===== src/rtl/dds_sweep_ctrl.sv =====
// DDS frequency-sweep sequencer: programs each phase increment, lets the
// FIR settle, then reports the peak |sample| seen in the capture window.
module dds_sweep_ctrl #(
    parameter int PINC_W  = 32,
    parameter int DATA_W  = 32,
    parameter int SETTLE  = 64,
    parameter int CAPTURE = 256
) (
    input  logic              aclk,
    input  logic              aresetn,
    input  logic              start,
    input  logic [PINC_W-1:0] pinc_start,
    input  logic [PINC_W-1:0] pinc_step,
    input  logic [15:0]       num_steps,
    output logic              m_axis_config_tvalid,
    input  logic              m_axis_config_tready,
    output logic [PINC_W-1:0] m_axis_config_tdata,
    input  logic              s_axis_data_tvalid,
    input  logic [DATA_W-1:0] s_axis_data_tdata,
    output logic              busy,
    output logic              res_valid,
    output logic [15:0]       res_step,
    output logic [DATA_W-1:0] res_peak,
    output logic              done
);

    typedef enum logic [2:0] {
        S_IDLE,
        S_CFG,
        S_SETTLE,
        S_CAPTURE,
        S_REPORT
    } state_t;

    localparam int MAXC  = (SETTLE > CAPTURE) ? SETTLE : CAPTURE;
    localparam int CNT_W = $clog2(MAXC + 1);

    localparam logic [CNT_W-1:0] SET_LAST = CNT_W'(SETTLE - 1);
    localparam logic [CNT_W-1:0] CAP_LAST = CNT_W'(CAPTURE - 1);
    localparam logic [CNT_W-1:0] CNT_ONE  = CNT_W'(1);

    localparam logic [DATA_W-1:0] MAG_MAX = {1'b0, {(DATA_W-1){1'b1}}};
    localparam logic [DATA_W-1:0] MIN_NEG = {1'b1, {(DATA_W-1){1'b0}}};

    state_t            state_q, state_d;
    logic [PINC_W-1:0] pinc_q, pinc_d;
    logic [PINC_W-1:0] step_q, step_d;
    logic [15:0]       nsteps_q, nsteps_d;
    logic [15:0]       idx_q, idx_d;
    logic [CNT_W-1:0]  cnt_q, cnt_d;
    logic [DATA_W-1:0] peak_q, peak_d;
    logic [15:0]       res_step_q, res_step_d;
    logic [DATA_W-1:0] res_peak_q, res_peak_d;
    logic              zdone_q, zdone_d;

    logic [DATA_W-1:0] mag;
    logic [DATA_W-1:0] peak_nx;
    logic              last_step;

    assign last_step = (idx_q == nsteps_q - 16'd1);

    // Most-negative input has no positive twin; clamp it to full scale.
    always_comb begin
        mag = s_axis_data_tdata;
        if (s_axis_data_tdata == MIN_NEG) begin
            mag = MAG_MAX;
        end else if (s_axis_data_tdata[DATA_W-1]) begin
            mag = -s_axis_data_tdata;
        end
        peak_nx = (mag > peak_q) ? mag : peak_q;
    end

    always_ff @(posedge aclk or negedge aresetn) begin
        if (!aresetn) begin
            state_q    <= S_IDLE;
            pinc_q     <= '0;
            step_q     <= '0;
            nsteps_q   <= '0;
            idx_q      <= '0;
            cnt_q      <= '0;
            peak_q     <= '0;
            res_step_q <= '0;
            res_peak_q <= '0;
            zdone_q    <= 1'b0;
        end else begin
            state_q    <= state_d;
            pinc_q     <= pinc_d;
            step_q     <= step_d;
            nsteps_q   <= nsteps_d;
            idx_q      <= idx_d;
            cnt_q      <= cnt_d;
            peak_q     <= peak_d;
            res_step_q <= res_step_d;
            res_peak_q <= res_peak_d;
            zdone_q    <= zdone_d;
        end
    end

    always_comb begin
        state_d = state_q;
        unique case (state_q)
            S_IDLE: begin
                if (start && (num_steps != 16'd0)) state_d = S_CFG;
            end
            S_CFG: begin
                if (m_axis_config_tready) state_d = S_SETTLE;
            end
            S_SETTLE: begin
                if (s_axis_data_tvalid && (cnt_q == SET_LAST)) begin
                    state_d = S_CAPTURE;
                end
            end
            S_CAPTURE: begin
                if (s_axis_data_tvalid && (cnt_q == CAP_LAST)) begin
                    state_d = S_REPORT;
                end
            end
            S_REPORT: begin
                state_d = last_step ? S_IDLE : S_CFG;
            end
            default: state_d = S_IDLE;
        endcase
    end

    always_comb begin
        pinc_d     = pinc_q;
        step_d     = step_q;
        nsteps_d   = nsteps_q;
        idx_d      = idx_q;
        cnt_d      = cnt_q;
        peak_d     = peak_q;
        res_step_d = res_step_q;
        res_peak_d = res_peak_q;
        zdone_d    = 1'b0;
        unique case (state_q)
            S_IDLE: begin
                if (start && (num_steps == 16'd0)) begin
                    zdone_d = 1'b1;
                end else if (start) begin
                    pinc_d   = pinc_start;
                    step_d   = pinc_step;
                    nsteps_d = num_steps;
                    idx_d    = 16'd0;
                end
            end
            S_CFG: begin
                if (m_axis_config_tready) cnt_d = '0;
            end
            S_SETTLE: begin
                if (s_axis_data_tvalid) begin
                    if (cnt_q == SET_LAST) begin
                        cnt_d  = '0;
                        peak_d = '0;
                    end else begin
                        cnt_d = cnt_q + CNT_ONE;
                    end
                end
            end
            S_CAPTURE: begin
                if (s_axis_data_tvalid) begin
                    peak_d = peak_nx;
                    cnt_d  = cnt_q + CNT_ONE;
                    if (cnt_q == CAP_LAST) begin
                        cnt_d      = '0;
                        res_step_d = idx_q;
                        res_peak_d = peak_nx;
                    end
                end
            end
            S_REPORT: begin
                if (!last_step) begin
                    idx_d  = idx_q + 16'd1;
                    pinc_d = pinc_q + step_q;
                end
            end
            default: ;
        endcase
    end

    always_comb begin
        busy                 = (state_q != S_IDLE);
        m_axis_config_tvalid = (state_q == S_CFG);
        m_axis_config_tdata  = pinc_q;
        res_valid            = (state_q == S_REPORT);
        res_step             = res_step_q;
        res_peak             = res_peak_q;
        done = ((state_q == S_REPORT) && last_step) || zdone_q;
    end

endmodule

===== config.mk =====
export PLATFORM = asap7
export DESIGN_NAME = dds_sweep_ctrl
export DESIGN_NICKNAME = d
export VERILOG_FILES = /design/src/rtl/dds_sweep_ctrl.sv
export SDC_FILE = /design/constraint.sdc
export NUM_CORES = 1
export LEC_CHECK = 0
export BUFFER_PORTS_ARGS = -buffer_cell BUFx2_ASAP7_75t_R
export CAP_MARGIN = 5
export CORE_MARGIN = 3
export CORE_UTILIZATION = 38
export CORNER = TC
export CTS_BUF_LIST = BUFx16f_ASAP7_75t_R
export CTS_CLUSTER_DIAMETER = 20
export DETAILED_ROUTE_END_ITERATION = 6
export PLACE_DENSITY = 0.59
export SLEW_MARGIN = 20
export SYNTH_ARGS = -nofsm -noshare
export SYNTH_HDL_FRONTEND = slang
export SYNTH_SLANG_ARGS = --single-unit

===== constraint.sdc =====
# times in ps, capacitances in fF
create_clock -name aclk -period 1477 [get_ports aclk]
set_input_delay 295.4 -clock aclk [delete_from_list [all_inputs] [get_ports aclk]]
set_output_delay 295.4 -clock aclk [all_outputs]
set_load 3 [all_outputs]

==> results.json, run 1 <==
{
  "outcome": "completed",
  "synth_area_leaders": "DFFASRHQNx1 37%, XNOR2x2 5.8%, AO21x1 5.6%",
  "finalCritPeriodShare_pct": 65.2,
  "finalWirelength_um": 5060,
  "syn_to_final_growth_pct": 15.3,
  "port_buffers": 200,
  "yosysTopAreaCellShare_pct": 36.7,
  "ant_nets": 0,
  "setup_viol": 0,
  "cts-root-buf": "BUFx16f",
  "cp_max_fo": 59,
  "path_class": "input pin to flop",
  "powerDensity_mw_per_mm2": 3910,
  "n_antenna_cell": 0,
  "grt_usage_pct": 7.27,
  "num_rows": 83,
  "vias": 14626,
  "drc": 0,
  "dieArea_um2": 822,
  "hold_slack_ps": 64.4,
  "avgSynthCellArea_um2": 0.137,
  "synthArstFlopShare_pct": 100,
  "hold_buffers": 0,
  "dr.pass1.iters": 4,
  "yosysSeqAreaShare_pct": 36.7,
  "coreArea_um2": 507,
  "setup_slack_ps": 514,
  "max_freq_ghz": 1.04,
  "clk_latency_ps": 66,
  "worstMarginPinSlew_ps": 236,
  "htree_levels": 4,
  "cts_tree": "done",
  "hold_viol": 0,
  "synth_top_area_cell": "DFFASRHQNx1",
  "power_w": 0.000881,
  "die_h_um": 28.7,
  "wl_m3_um": 2330,
  "cts_setup_buffers": 0,
  "fp.dieW_um": 28.7,
  "hold_class": "flop to flop",
  "n_fill_cell": 2712,
  "min_period_ps": 963,
  "start_kind": "input pin",
  "final_net_count": 1882,
  "clockBufferDepth": 2,
  "top_layer_used": "M5",
  "critPathArrivalTime_ps": 1003,
  "io_pins": 201,
  "grt_pass1_wl_um": 7510,
  "gp_congestion": 0.575,
  "syn_area_um2": 195,
  "place_ws_ps": 464,
  "routed_via_density": 7.53,
  "vdd_drop_max_mv": 1.22,
  "cts_sinks": 189,
  "drive_gt1_share_pct": 33.4,
  "grt_max_degree": 126,
  "ys.flop_type": "DFFASRHQNx1",
  "yosys.cell_types.count": 43,
  "cp-end-kind": "flop",
  "globalRouteOverflowTotal": 0,
  "fin_tns_setup_ps": 0,
  "grt_pass1_vias": 13272,
  "cts_buffers": 17,
  "drv_slew": 0,
  "ctsResizeCount": 0,
  "yosys_register_bits": 189,
  "rsz0062_at_grt": "false",
  "postPlaceCellArea_um2": 217,
  "finClkSkew_ps": 7.88,
  "wl_m4_um": 476,
  "maxCapViolCount": 0,
  "drt_iter0_drc": 393,
  "wl_m2_um": 1920,
  "yosys_warnings": 1,
  "clk_pin_slew_ps": 13,
  "cp.required_ps": 1516,
  "slew_headroom_pct": 26.3,
  "syn_inst": 1429,
  "start_util_pct": 38.5,
  "post-route-cell-area_um2": 225,
  "wl_per_cell_um": 2.60,
  "p_leak_nw": 162,
  "dp_hpwl_um": 3770
}
[worst max-delay path, cell delays in order]
cell and delay (ps):
BUFx2 27, OR5x1 79, OR3x1 82, OR3x1 45, BUFx3 48, NAND2x1 48
XNOR2x2 42, OR5x1 51, OR4x1 44, OA221x2 35, NOR2x1 16, OA21x2 95
OR3x1 37, OA211x2 27
[power breakdown]
part,switching [W],total [W],internal (W)
Clock,0.0000648,0.000147,0.0000820
Combinational,0.000227,0.000477,0.000250
Sequential,0.0000682,0.000257,0.000189
[per-layer routing]
metal,vias to the layer above,global-route usage [%]
M3,689,13.7
M2,8284,15.3
M4,164,3.32
M1,5489,-
M7,-,0
M6,0,0
M5,0,3.51
[layout make-up]
| cell class | count | area [µm²] | area share [%] |
|---|---|---|---|
| Timing Repair Buffer | 213 | 17.2 | 7.62 |
| Sequential cell | 189 | 71.6 | 31.8 |
| Clock inverter | 15 | 1.04 | 0.460 |
| Tie cell | 189 | 8.27 | 3.67 |
| Multi-Input combinational cell | 998 | 110 | 48.8 |
| Clock buffer | 17 | 5.45 | 2.42 |
| Tap cell | 166 | 4.84 | 2.15 |
| Inverter | 156 | 6.82 | 3.03 |
[kinds of logic (layout without fill, tap and decap cells)]
logic type | after synthesis | in the layout | share of synthesized area [%]
xor gates and xnor gates | 120 | 120 | 9.87
buffers and inverters | 241 | 401 | 7.00
and+or+nand+nor | 458 | 458 | 21.6
AOI/OAI and AO/OA | 387 | 387 | 22.5
adders and majority gates | 33 | 33 | 2.26
other | 1 | 189 | 0.0224
DFF | 189 | 189 | 36.7
[placed cells by master (no fill, tap or decap), types with 44 or more instances in the layout]
cell         count
AO21x1         125
XOR2x2          48
OR3x1          113
OA211x2         44
NAND2x1         75
XNOR2x2         70
AO32x1          61
BUFx2          199
TIEHIx1        189
INVx1          159
DFFASRHQNx1    189
NOR2x1          80
OA21x2          49
[metrics by stage]
stage          std cells  util, %
2_1_floorplan       1617        -
3_3_place_gp        1905     42.8
3_5_place_dp        1908     42.9
4_1_cts             1940     44.1
5_1_grt             1943     44.4
6_report            1943     44.4
[flip-flops by register name, summed over array words and instances (netlist names)]
signal	cells
m_axis_config_tdata	32
peak_q	32
res_peak	32
step_q	32
idx_q	16
nsteps_q	16
res_step	16
cnt_q	9
state_q	3
zdone_q	1
[Yosys cell counts (40+ instances only)]
master       instances
OAI21x1             40
NOR2x1              80
AND2x2              42
AO21x1             125
INVx1              156
OA211x2             44
BUFx2               71
XOR2x2              48
XNOR2x2             70
DFFASRHQNx1        189
OA21x2              49
AO32x1              61
OR3x1              113
OR2x2               40
NAND2x1             75
[final timing paths]
path,startpoint,end,slack [ps],depth (start not counted)
max in group asynchronous,aresetn,m_axis_config_tdata[20],1046,4
max,s_axis_data_tdata[0],res_peak[29],514,14
min in group asynchronous,aresetn,nsteps_q[9],252,2
min,cnt_q[5],cnt_q[5],64,1
min reg2reg,cnt_q[5],cnt_q[5],64,1
max reg2reg,nsteps_q[0],m_axis_config_tdata[19],799,11
No activity file was read; power rests on OpenSTA's default activity.
==> run 2: changes to the inputs <==
--- a/config.mk
+++ b/config.mk
@@ -13,7 +13,7 @@
 export CTS_BUF_LIST = BUFx16f_ASAP7_75t_R
 export CTS_CLUSTER_DIAMETER = 20
 export DETAILED_ROUTE_END_ITERATION = 6
-export PLACE_DENSITY = 0.59
+export PLACE_DENSITY = 0.61
 export SLEW_MARGIN = 20
 export SYNTH_ARGS = -nofsm -noshare
 export SYNTH_HDL_FRONTEND = slang
==> constraint.sdc (replaced) <==
# times in ps, capacitances in fF
create_clock -name aclk -period 848 [get_ports aclk]
set_input_delay 169.6 -clock aclk [delete_from_list [all_inputs] [get_ports aclk]]
set_output_delay 169.6 -clock aclk [all_outputs]
set_load 3 [all_outputs]
==> run 2 against run 1 <==
Against the previous run: total power is 75% higher; combinational power is 75% higher; sequential power is 74% higher; flip-flop and latch count stayed put; first-iteration DRC count is 20% lower; final cell count is 0.41% higher; non-clock buffer count is 8 higher; critical path depth is 1 higher; global-route usage is 0.10 points higher; routed wire length is 0.79% higher; clock power is 73% higher; setup slack worse by 390 ps; critical endpoint is now peak_q[24].
==> results.json, run 2 (synthesis gave the netlist of run 1 again) <==
{
  "min_period_ps": 722,
  "p_clk_share_pct": 16.6,
  "whs_endpoint": "cnt_q[5]",
  "grt_usage_pct": 7.37,
  "num_rows": 83,
  "cts_setup_buffers": 0,
  "combPwrFrac_pct": 54.3,
  "finalCritPeriodShare_pct": 85.2,
  "globalRouteOverflowTotal": 0,
  "p_leak_nw": 162,
  "internal_power_w": 0.000910,
  "crit_buf_inv": 3,
  "htree_levels": 4,
  "cp_common_cell": "OR4x1",
  "syn_to_final_growth_pct": 15.6,
  "die_h_um": 28.7,
  "finClkSkew_ps": 8.34,
  "coreArea_um2": 507,
  "crit_path_top_delay_cell": "OR4x1",
  "port_buffers": 200,
  "dr.pass1.iters": 4,
  "fin_tns_setup_ps": 0,
  "cp_max_fo": 18,
  "r2r_slack_ps": 225,
  "grt_pass1_wl_um": 7640,
  "cp_top_family": "simple AND/OR/NAND/NOR gates",
  "power_w": 0.00154,
  "dieArea_um2": 822,
  "routed_via_density": 7.59,
  "outcome": "completed",
  "rsz0062_at_grt": "false",
  "layout_common_cells": "199 x BUFx2, 189 x DFFASRHQNx1, 189 x TIEHIx1",
  "wl_per_cell_um": 2.61,
  "hold_viol": 0,
  "grt_pass1_vias": 13515,
  "finalWirelength_um": 5100,
  "vdd_drop_max_mv": 1.91,
  "critPathArrivalTime_ps": 774,
  "r2r_cells": 10,
  "drv_slew": 0,
  "r2r_start": "nsteps_q[0]",
  "io_pins": 201,
  "slew_headroom_pct": 22.9,
  "utilization_pct": 44.5,
  "drc": 0,
  "drive_gt1_share_pct": 33.7,
  "power.switching_w": 0.000627,
  "holdPathStages": 1,
  "clk_latency_ps": 67,
  "setup_viol": 0,
  "switching_share_pct": 40.8,
  "cts_tree": "done",
  "final_common_cell": "BUFx2",
  "start_util_pct": 38.5,
  "hp-start": "cnt_q[5]",
  "dp_hpwl_um": 3870,
  "crit_chain": "BUFx2 > OR4x1 > OR4x1 > OR3x1 > BUFx3 > OAI21x1 > XNOR2x2 > OR4x1 > OR4x1 > OA221x2 > NOR2x1 > OAI21x1 > AO21x1 > BUFx3 > AO32x1",
  "final_net_count": 1890,
  "timing.rr.end": "m_axis_config_tdata[19]",
  "fp.dieW_um": 28.7,
  "clockBufferDepth": 2,
  "clk_pin_slew_ps": 13,
  "post-route-cell-area_um2": 226,
  "postPlaceCellArea_um2": 218,
  "ctsResizeCount": 0,
  "cp-end-kind": "flop",
  "start_kind": "input pin",
  "cp.required_ps": 899,
  "drt_iter0_drc": 314,
  "hold_class": "flop to flop",
  "grt_max_degree": 126,
  "hold_slack_ps": 64.2,
  "path_depth": 15,
  "cts_sinks": 189,
  "gp_congestion": 0.554,
  "worstMarginPinSlew_ps": 247,
  "maxCapViolCount": 0,
  "ant_nets": 0,
  "cts_buffers": 17,
  "seqPwrFrac_pct": 29.1,
  "path_class": "input pin to flop",
  "cts-root-buf": "BUFx16f",
  "critical_path.max_stage_delay_ps": 75,
  "max_freq_ghz": 1.38,
  "n_antenna_cell": 0,
  "hold_buffers": 0,
  "vias": 14813,
  "powerDensity_mw_per_mm2": 6810
}
run 2: cell count changes in the layout (fill, tap and decap cells not counted):
cell	previous run	this run
BUFx24	3	2
BUFx6f	4	6
CKINVDCx5p33	0	1
INVx1	159	160
BUFx10	1	0
INVx2	6	4
INVx3	2	1
INVx4	1	3
INVx6	1	0
BUFx3	5	13
run 2: per-stage QoR:
stage          cells  worst slack [ps]
2_1_floorplan   1617               176
3_3_place_gp    1914              81.3
3_5_place_dp    1917              74.2
4_1_cts         1949               136
5_1_grt         1951               112
6_report        1951               126
run 2: per-layer routing:
layer  share of wire (%)  wire, µm  track usage [%]
M2                    36      1850             15.4
M3                    48      2440             14.4
M4                   9.7       495             3.07
M5                   6.1       311             3.23
M6                 0.098         5                0
M7                     0         0                0
run 2: area by class of cell:
cell class	count	area (µm²)
repair buffers	221	17.5
clock buffers	17	5.45
inverters	156	6.82
multi-input cells	998	110
tie cells	189	8.27
well taps	166	4.84
clock inverters	15	1.27
fillers	2609	281
flip-flops and latches	189	71.6
run 2: how the worst max path moves through the flow:
stage                            end                  start
after floorplan           peak_q[20]   s_axis_data_tdata[0]
after global placement    peak_q[28]  s_axis_data_tdata[16]
after detailed placement  peak_q[28]  s_axis_data_tdata[16]
after CTS                  peak_q[0]  s_axis_data_tdata[16]
after global routing      peak_q[28]  s_axis_data_tdata[16]
final                     peak_q[24]  s_axis_data_tdata[16]
run 2: power by group through the flow:
| stage | clock network, W | logic (W) | registers [W] |
|---|---|---|---|
| 2_1_floorplan | 0 | 0.000751 | 0.000419 |
| 3_3_place_gp | 0 | 0.000823 | 0.000450 |
| 3_5_place_dp | 0 | 0.000831 | 0.000452 |
| 4_1_cts | 0.000259 | 0.000834 | 0.000448 |
| 5_1_grt | 0.000267 | 0.000872 | 0.000456 |
| 6_report | 0.000255 | 0.000835 | 0.000448 |
==> run 3: changes to the inputs <==
--- a/config.mk
+++ b/config.mk
@@ -5,9 +5,10 @@
 export SDC_FILE = /design/constraint.sdc
 export NUM_CORES = 1
 export LEC_CHECK = 0
+export ABC_AREA = 1
 export BUFFER_PORTS_ARGS = -buffer_cell BUFx2_ASAP7_75t_R
 export CAP_MARGIN = 5
-export CORE_MARGIN = 3
+export CORE_MARGIN = 1
 export CORE_UTILIZATION = 38
 export CORNER = TC
 export CTS_BUF_LIST = BUFx16f_ASAP7_75t_R
==> run 3 against run 2 <==
Against the previous run: synthesized area is 16% higher; worst hold slack worse by 3.0 ps; combinational power is 34% higher; core utilization is 0.91 points lower; clock power is 6% higher; non-clock buffer count is 4 lower; global-route usage is 1.4 points higher; clock-buffer cell count stayed put; register-to-register slack worse by 24 ps; sequential share of layout area is 4.0 points lower; total power is 20% higher; critical endpoint is now res_peak[1]; largest cell class unchanged; largest power group unchanged.
==> results.json, run 3 <==
{
  "yosysSeqAreaShare_pct": 31.7,
  "p_leak_nw": 174,
  "clk_pin_slew_ps": 14,
  "maxCapViolCount": 0,
  "rsz0062_at_grt": "false",
  "ctsResizeCount": 0,
  "finalWirelength_um": 4950,
  "vdd_drop_max_mv": 2.18,
  "crit_chain": "BUFx2 > NOR2x2 > NAND2x2 > NOR2x2 > NAND2x2 > NOR2x2 > NAND2x2 > OAI21x1 > XOR2x2 > NOR2x1 > NAND2x1 > NOR2x1 > NAND2x1 > NAND2x1 > NAND2x1 > INVx1 > OAI21x1 > BUFx3 > NOR2x1 > OAI21x1 > NAND2x1",
  "critical_path.max_stage_delay_ps": 70,
  "syn_area_um2": 226,
  "finalCritPeriodShare_pct": 83.5,
  "yosysTopAreaCellShare_pct": 31.7,
  "ys.flop_type": "DFFASRHQNx1",
  "grt_pass1_vias": 14979,
  "synth_commonest_cells": "267 x NAND2x1, 230 x INVx1, 202 x NOR2x1",
  "dieArea_um2": 696,
  "cts_sinks": 189,
  "cp.required_ps": 900,
  "drt_iter0_drc": 284,
  "min_period_ps": 708,
  "slew_headroom_pct": 25.1,
  "avgSynthCellArea_um2": 0.128,
  "die_h_um": 26.4,
  "syn_inst": 1763,
  "fp.dieW_um": 26.4,
  "io_pins": 201,
  "vias": 15787,
  "synth_top_area_cell": "DFFASRHQNx1",
  "wl_per_cell_um": 2.14,
  "outcome": "completed",
  "drc": 0,
  "utilization_pct": 43.6,
  "yosys.cell_types.count": 38,
  "worstMarginPinSlew_ps": 240,
  "num_rows": 90,
  "synth.most_common_cell": "NAND2x1",
  "gp_congestion": 0.576,
  "multi_input_area_um2": 138,
  "coreArea_um2": 592,
  "powerDensity_mw_per_mm2": 7150,
  "finClkSkew_ps": 7.88,
  "hold_buffers": 0,
  "dp_hpwl_um": 3720,
  "power_w": 0.00184,
  "path_class": "input pin to flop",
  "n_antenna_cell": 0,
  "clk_latency_ps": 65,
  "cts_setup_buffers": 0,
  "grt_max_degree": 97,
  "drive_gt1_share_pct": 25.3,
  "cts_tree": "done",
  "drv_slew": 0,
  "n_fill_cell": 3023,
  "layout_common_cells": "267 x NAND2x1, 229 x INVx1, 202 x NOR2x1",
  "grt_usage_pct": 8.75,
  "start_util_pct": 38.2,
  "grt_pass1_wl_um": 7810,
  "globalRouteOverflowTotal": 0,
  "synth_area_leaders": "DFFASRHQNx1 32%, NAND2x1 10%, OAI21x1 8.2%",
  "placed_cells_incl_taps": 2280,
  "cp_common_cell": "NAND2x1",
  "cp-end-kind": "flop",
  "cts-root-buf": "BUFx16f",
  "cp_max_fo": 20,
  "ant_nets": 0,
  "synthArstFlopShare_pct": 100,
  "final_common_cell": "NAND2x1",
  "max_freq_ghz": 1.41,
  "final_net_count": 2239,
  "cts_buffers": 17,
  "critPathArrivalTime_ps": 760,
  "routed_via_density": 6.82,
  "syn_to_final_growth_pct": 14.2,
  "start_kind": "input pin",
  "setup_viol": 0,
  "fin_tns_setup_ps": 0,
  "htree_levels": 4,
  "crit_path_top_delay_cell": "BUFx3",
  "port_buffers": 200,
  "stdcell_count": 2314,
  "yosys_register_bits": 189,
  "dr.pass1.iters": 4,
  "hold_class": "flop to flop",
  "hold_viol": 0,
  "clockBufferDepth": 2,
  "yosys_warnings": 1,
  "register_area_um2": 71.6
}
-- run 3: changes by cell type after synthesis, moves of 74 or more --
cell,change
NAND2x1,+192
OAI21x1,+119
AOI21x1,+80
INVx1,+74
NOR2x1,+122
OR3x1,-96
-- run 3: metrics by stage --
stage               hold WS [ps]  instance area, µm²  setup WS, ps
floorplan                   59.4                 234           227
global placement            61.0                 250          83.5
detailed placement          62.1                 250          82.7
CTS                         61.5                 257           141
global route                63.8                 258           116
finish                      61.2                 258           140
-- run 3: critical path, delay by kind of cell --
kind | cells | cell delay [ps]
AND/OR/NAND/NOR | 14 | 323
buffers and inverters | 3 | 106
AO/OA/AOI/OAI | 3 | 87
XOR/XNOR | 1 | 46
-- run 3: kinds of logic (layout without fill, tap and decap cells) --
kind of cell,Yosys count,count (layout),share of synthesized area [%]
other,1,189,0.0194
AO/OA/AOI/OAI,441,441,21.1
flip-flops,189,189,31.7
AND/OR/NAND/NOR,704,704,30.8
buffers and inverters,297,480,7.07
adder cells (fa/ha/maj),7,7,0.439
XOR/XNOR,124,124,8.81
-- run 3: layout make-up --
class | instances | area share [%]
repair buffers | 217 | 6.48
flip-flops and latches | 189 | 27.8
well taps | 180 | 2.03
tie cells | 189 | 3.20
multi-input cells | 1276 | 53.6
clock inverters | 15 | 0.882
clock buffers | 17 | 2.11
inverters | 231 | 3.94
-- run 3: where the power goes --
part           total, W  leakage (nW)  switching (W)  internal [W]
Sequential     0.000457          31.7       0.000106      0.000352
Clock          0.000270          10.4       0.000123      0.000147
Combinational   0.00112           132       0.000602      0.000514
Total           0.00184           174       0.000831       0.00101
-- run 3: worst paths after layout --
check                           cells after the start  slack (ps)                 start                 endpoint
worst max-delay path                               21         140  s_axis_data_tdata[0]              res_peak[1]
worst min-delay path                                1          61             idx_q[12]                idx_q[12]
worst max register to register                     17         201           nsteps_q[0]  m_axis_config_tdata[10]
worst min register to register                      1          61             idx_q[12]                idx_q[12]
max in group asynchronous                           2         562               aresetn  m_axis_config_tdata[16]
min in group asynchronous                           1         117               aresetn             res_peak[25]
-- run 3: metal layers --
metal / wire, µm / share of wire [%] / vias to the layer above / track usage (%)
M7: 0 / 0 / - / 0
M6: 0 / 0 / 0 / 0
M5: 116 / 2.3 / 0 / 2.03
M4: 400 / 8.1 / 115 / 2.64
M3: 2460 / 50 / 696 / 17.6
M2: 1980 / 40 / 8848 / 20.4
M1: - / - / 6128 / -
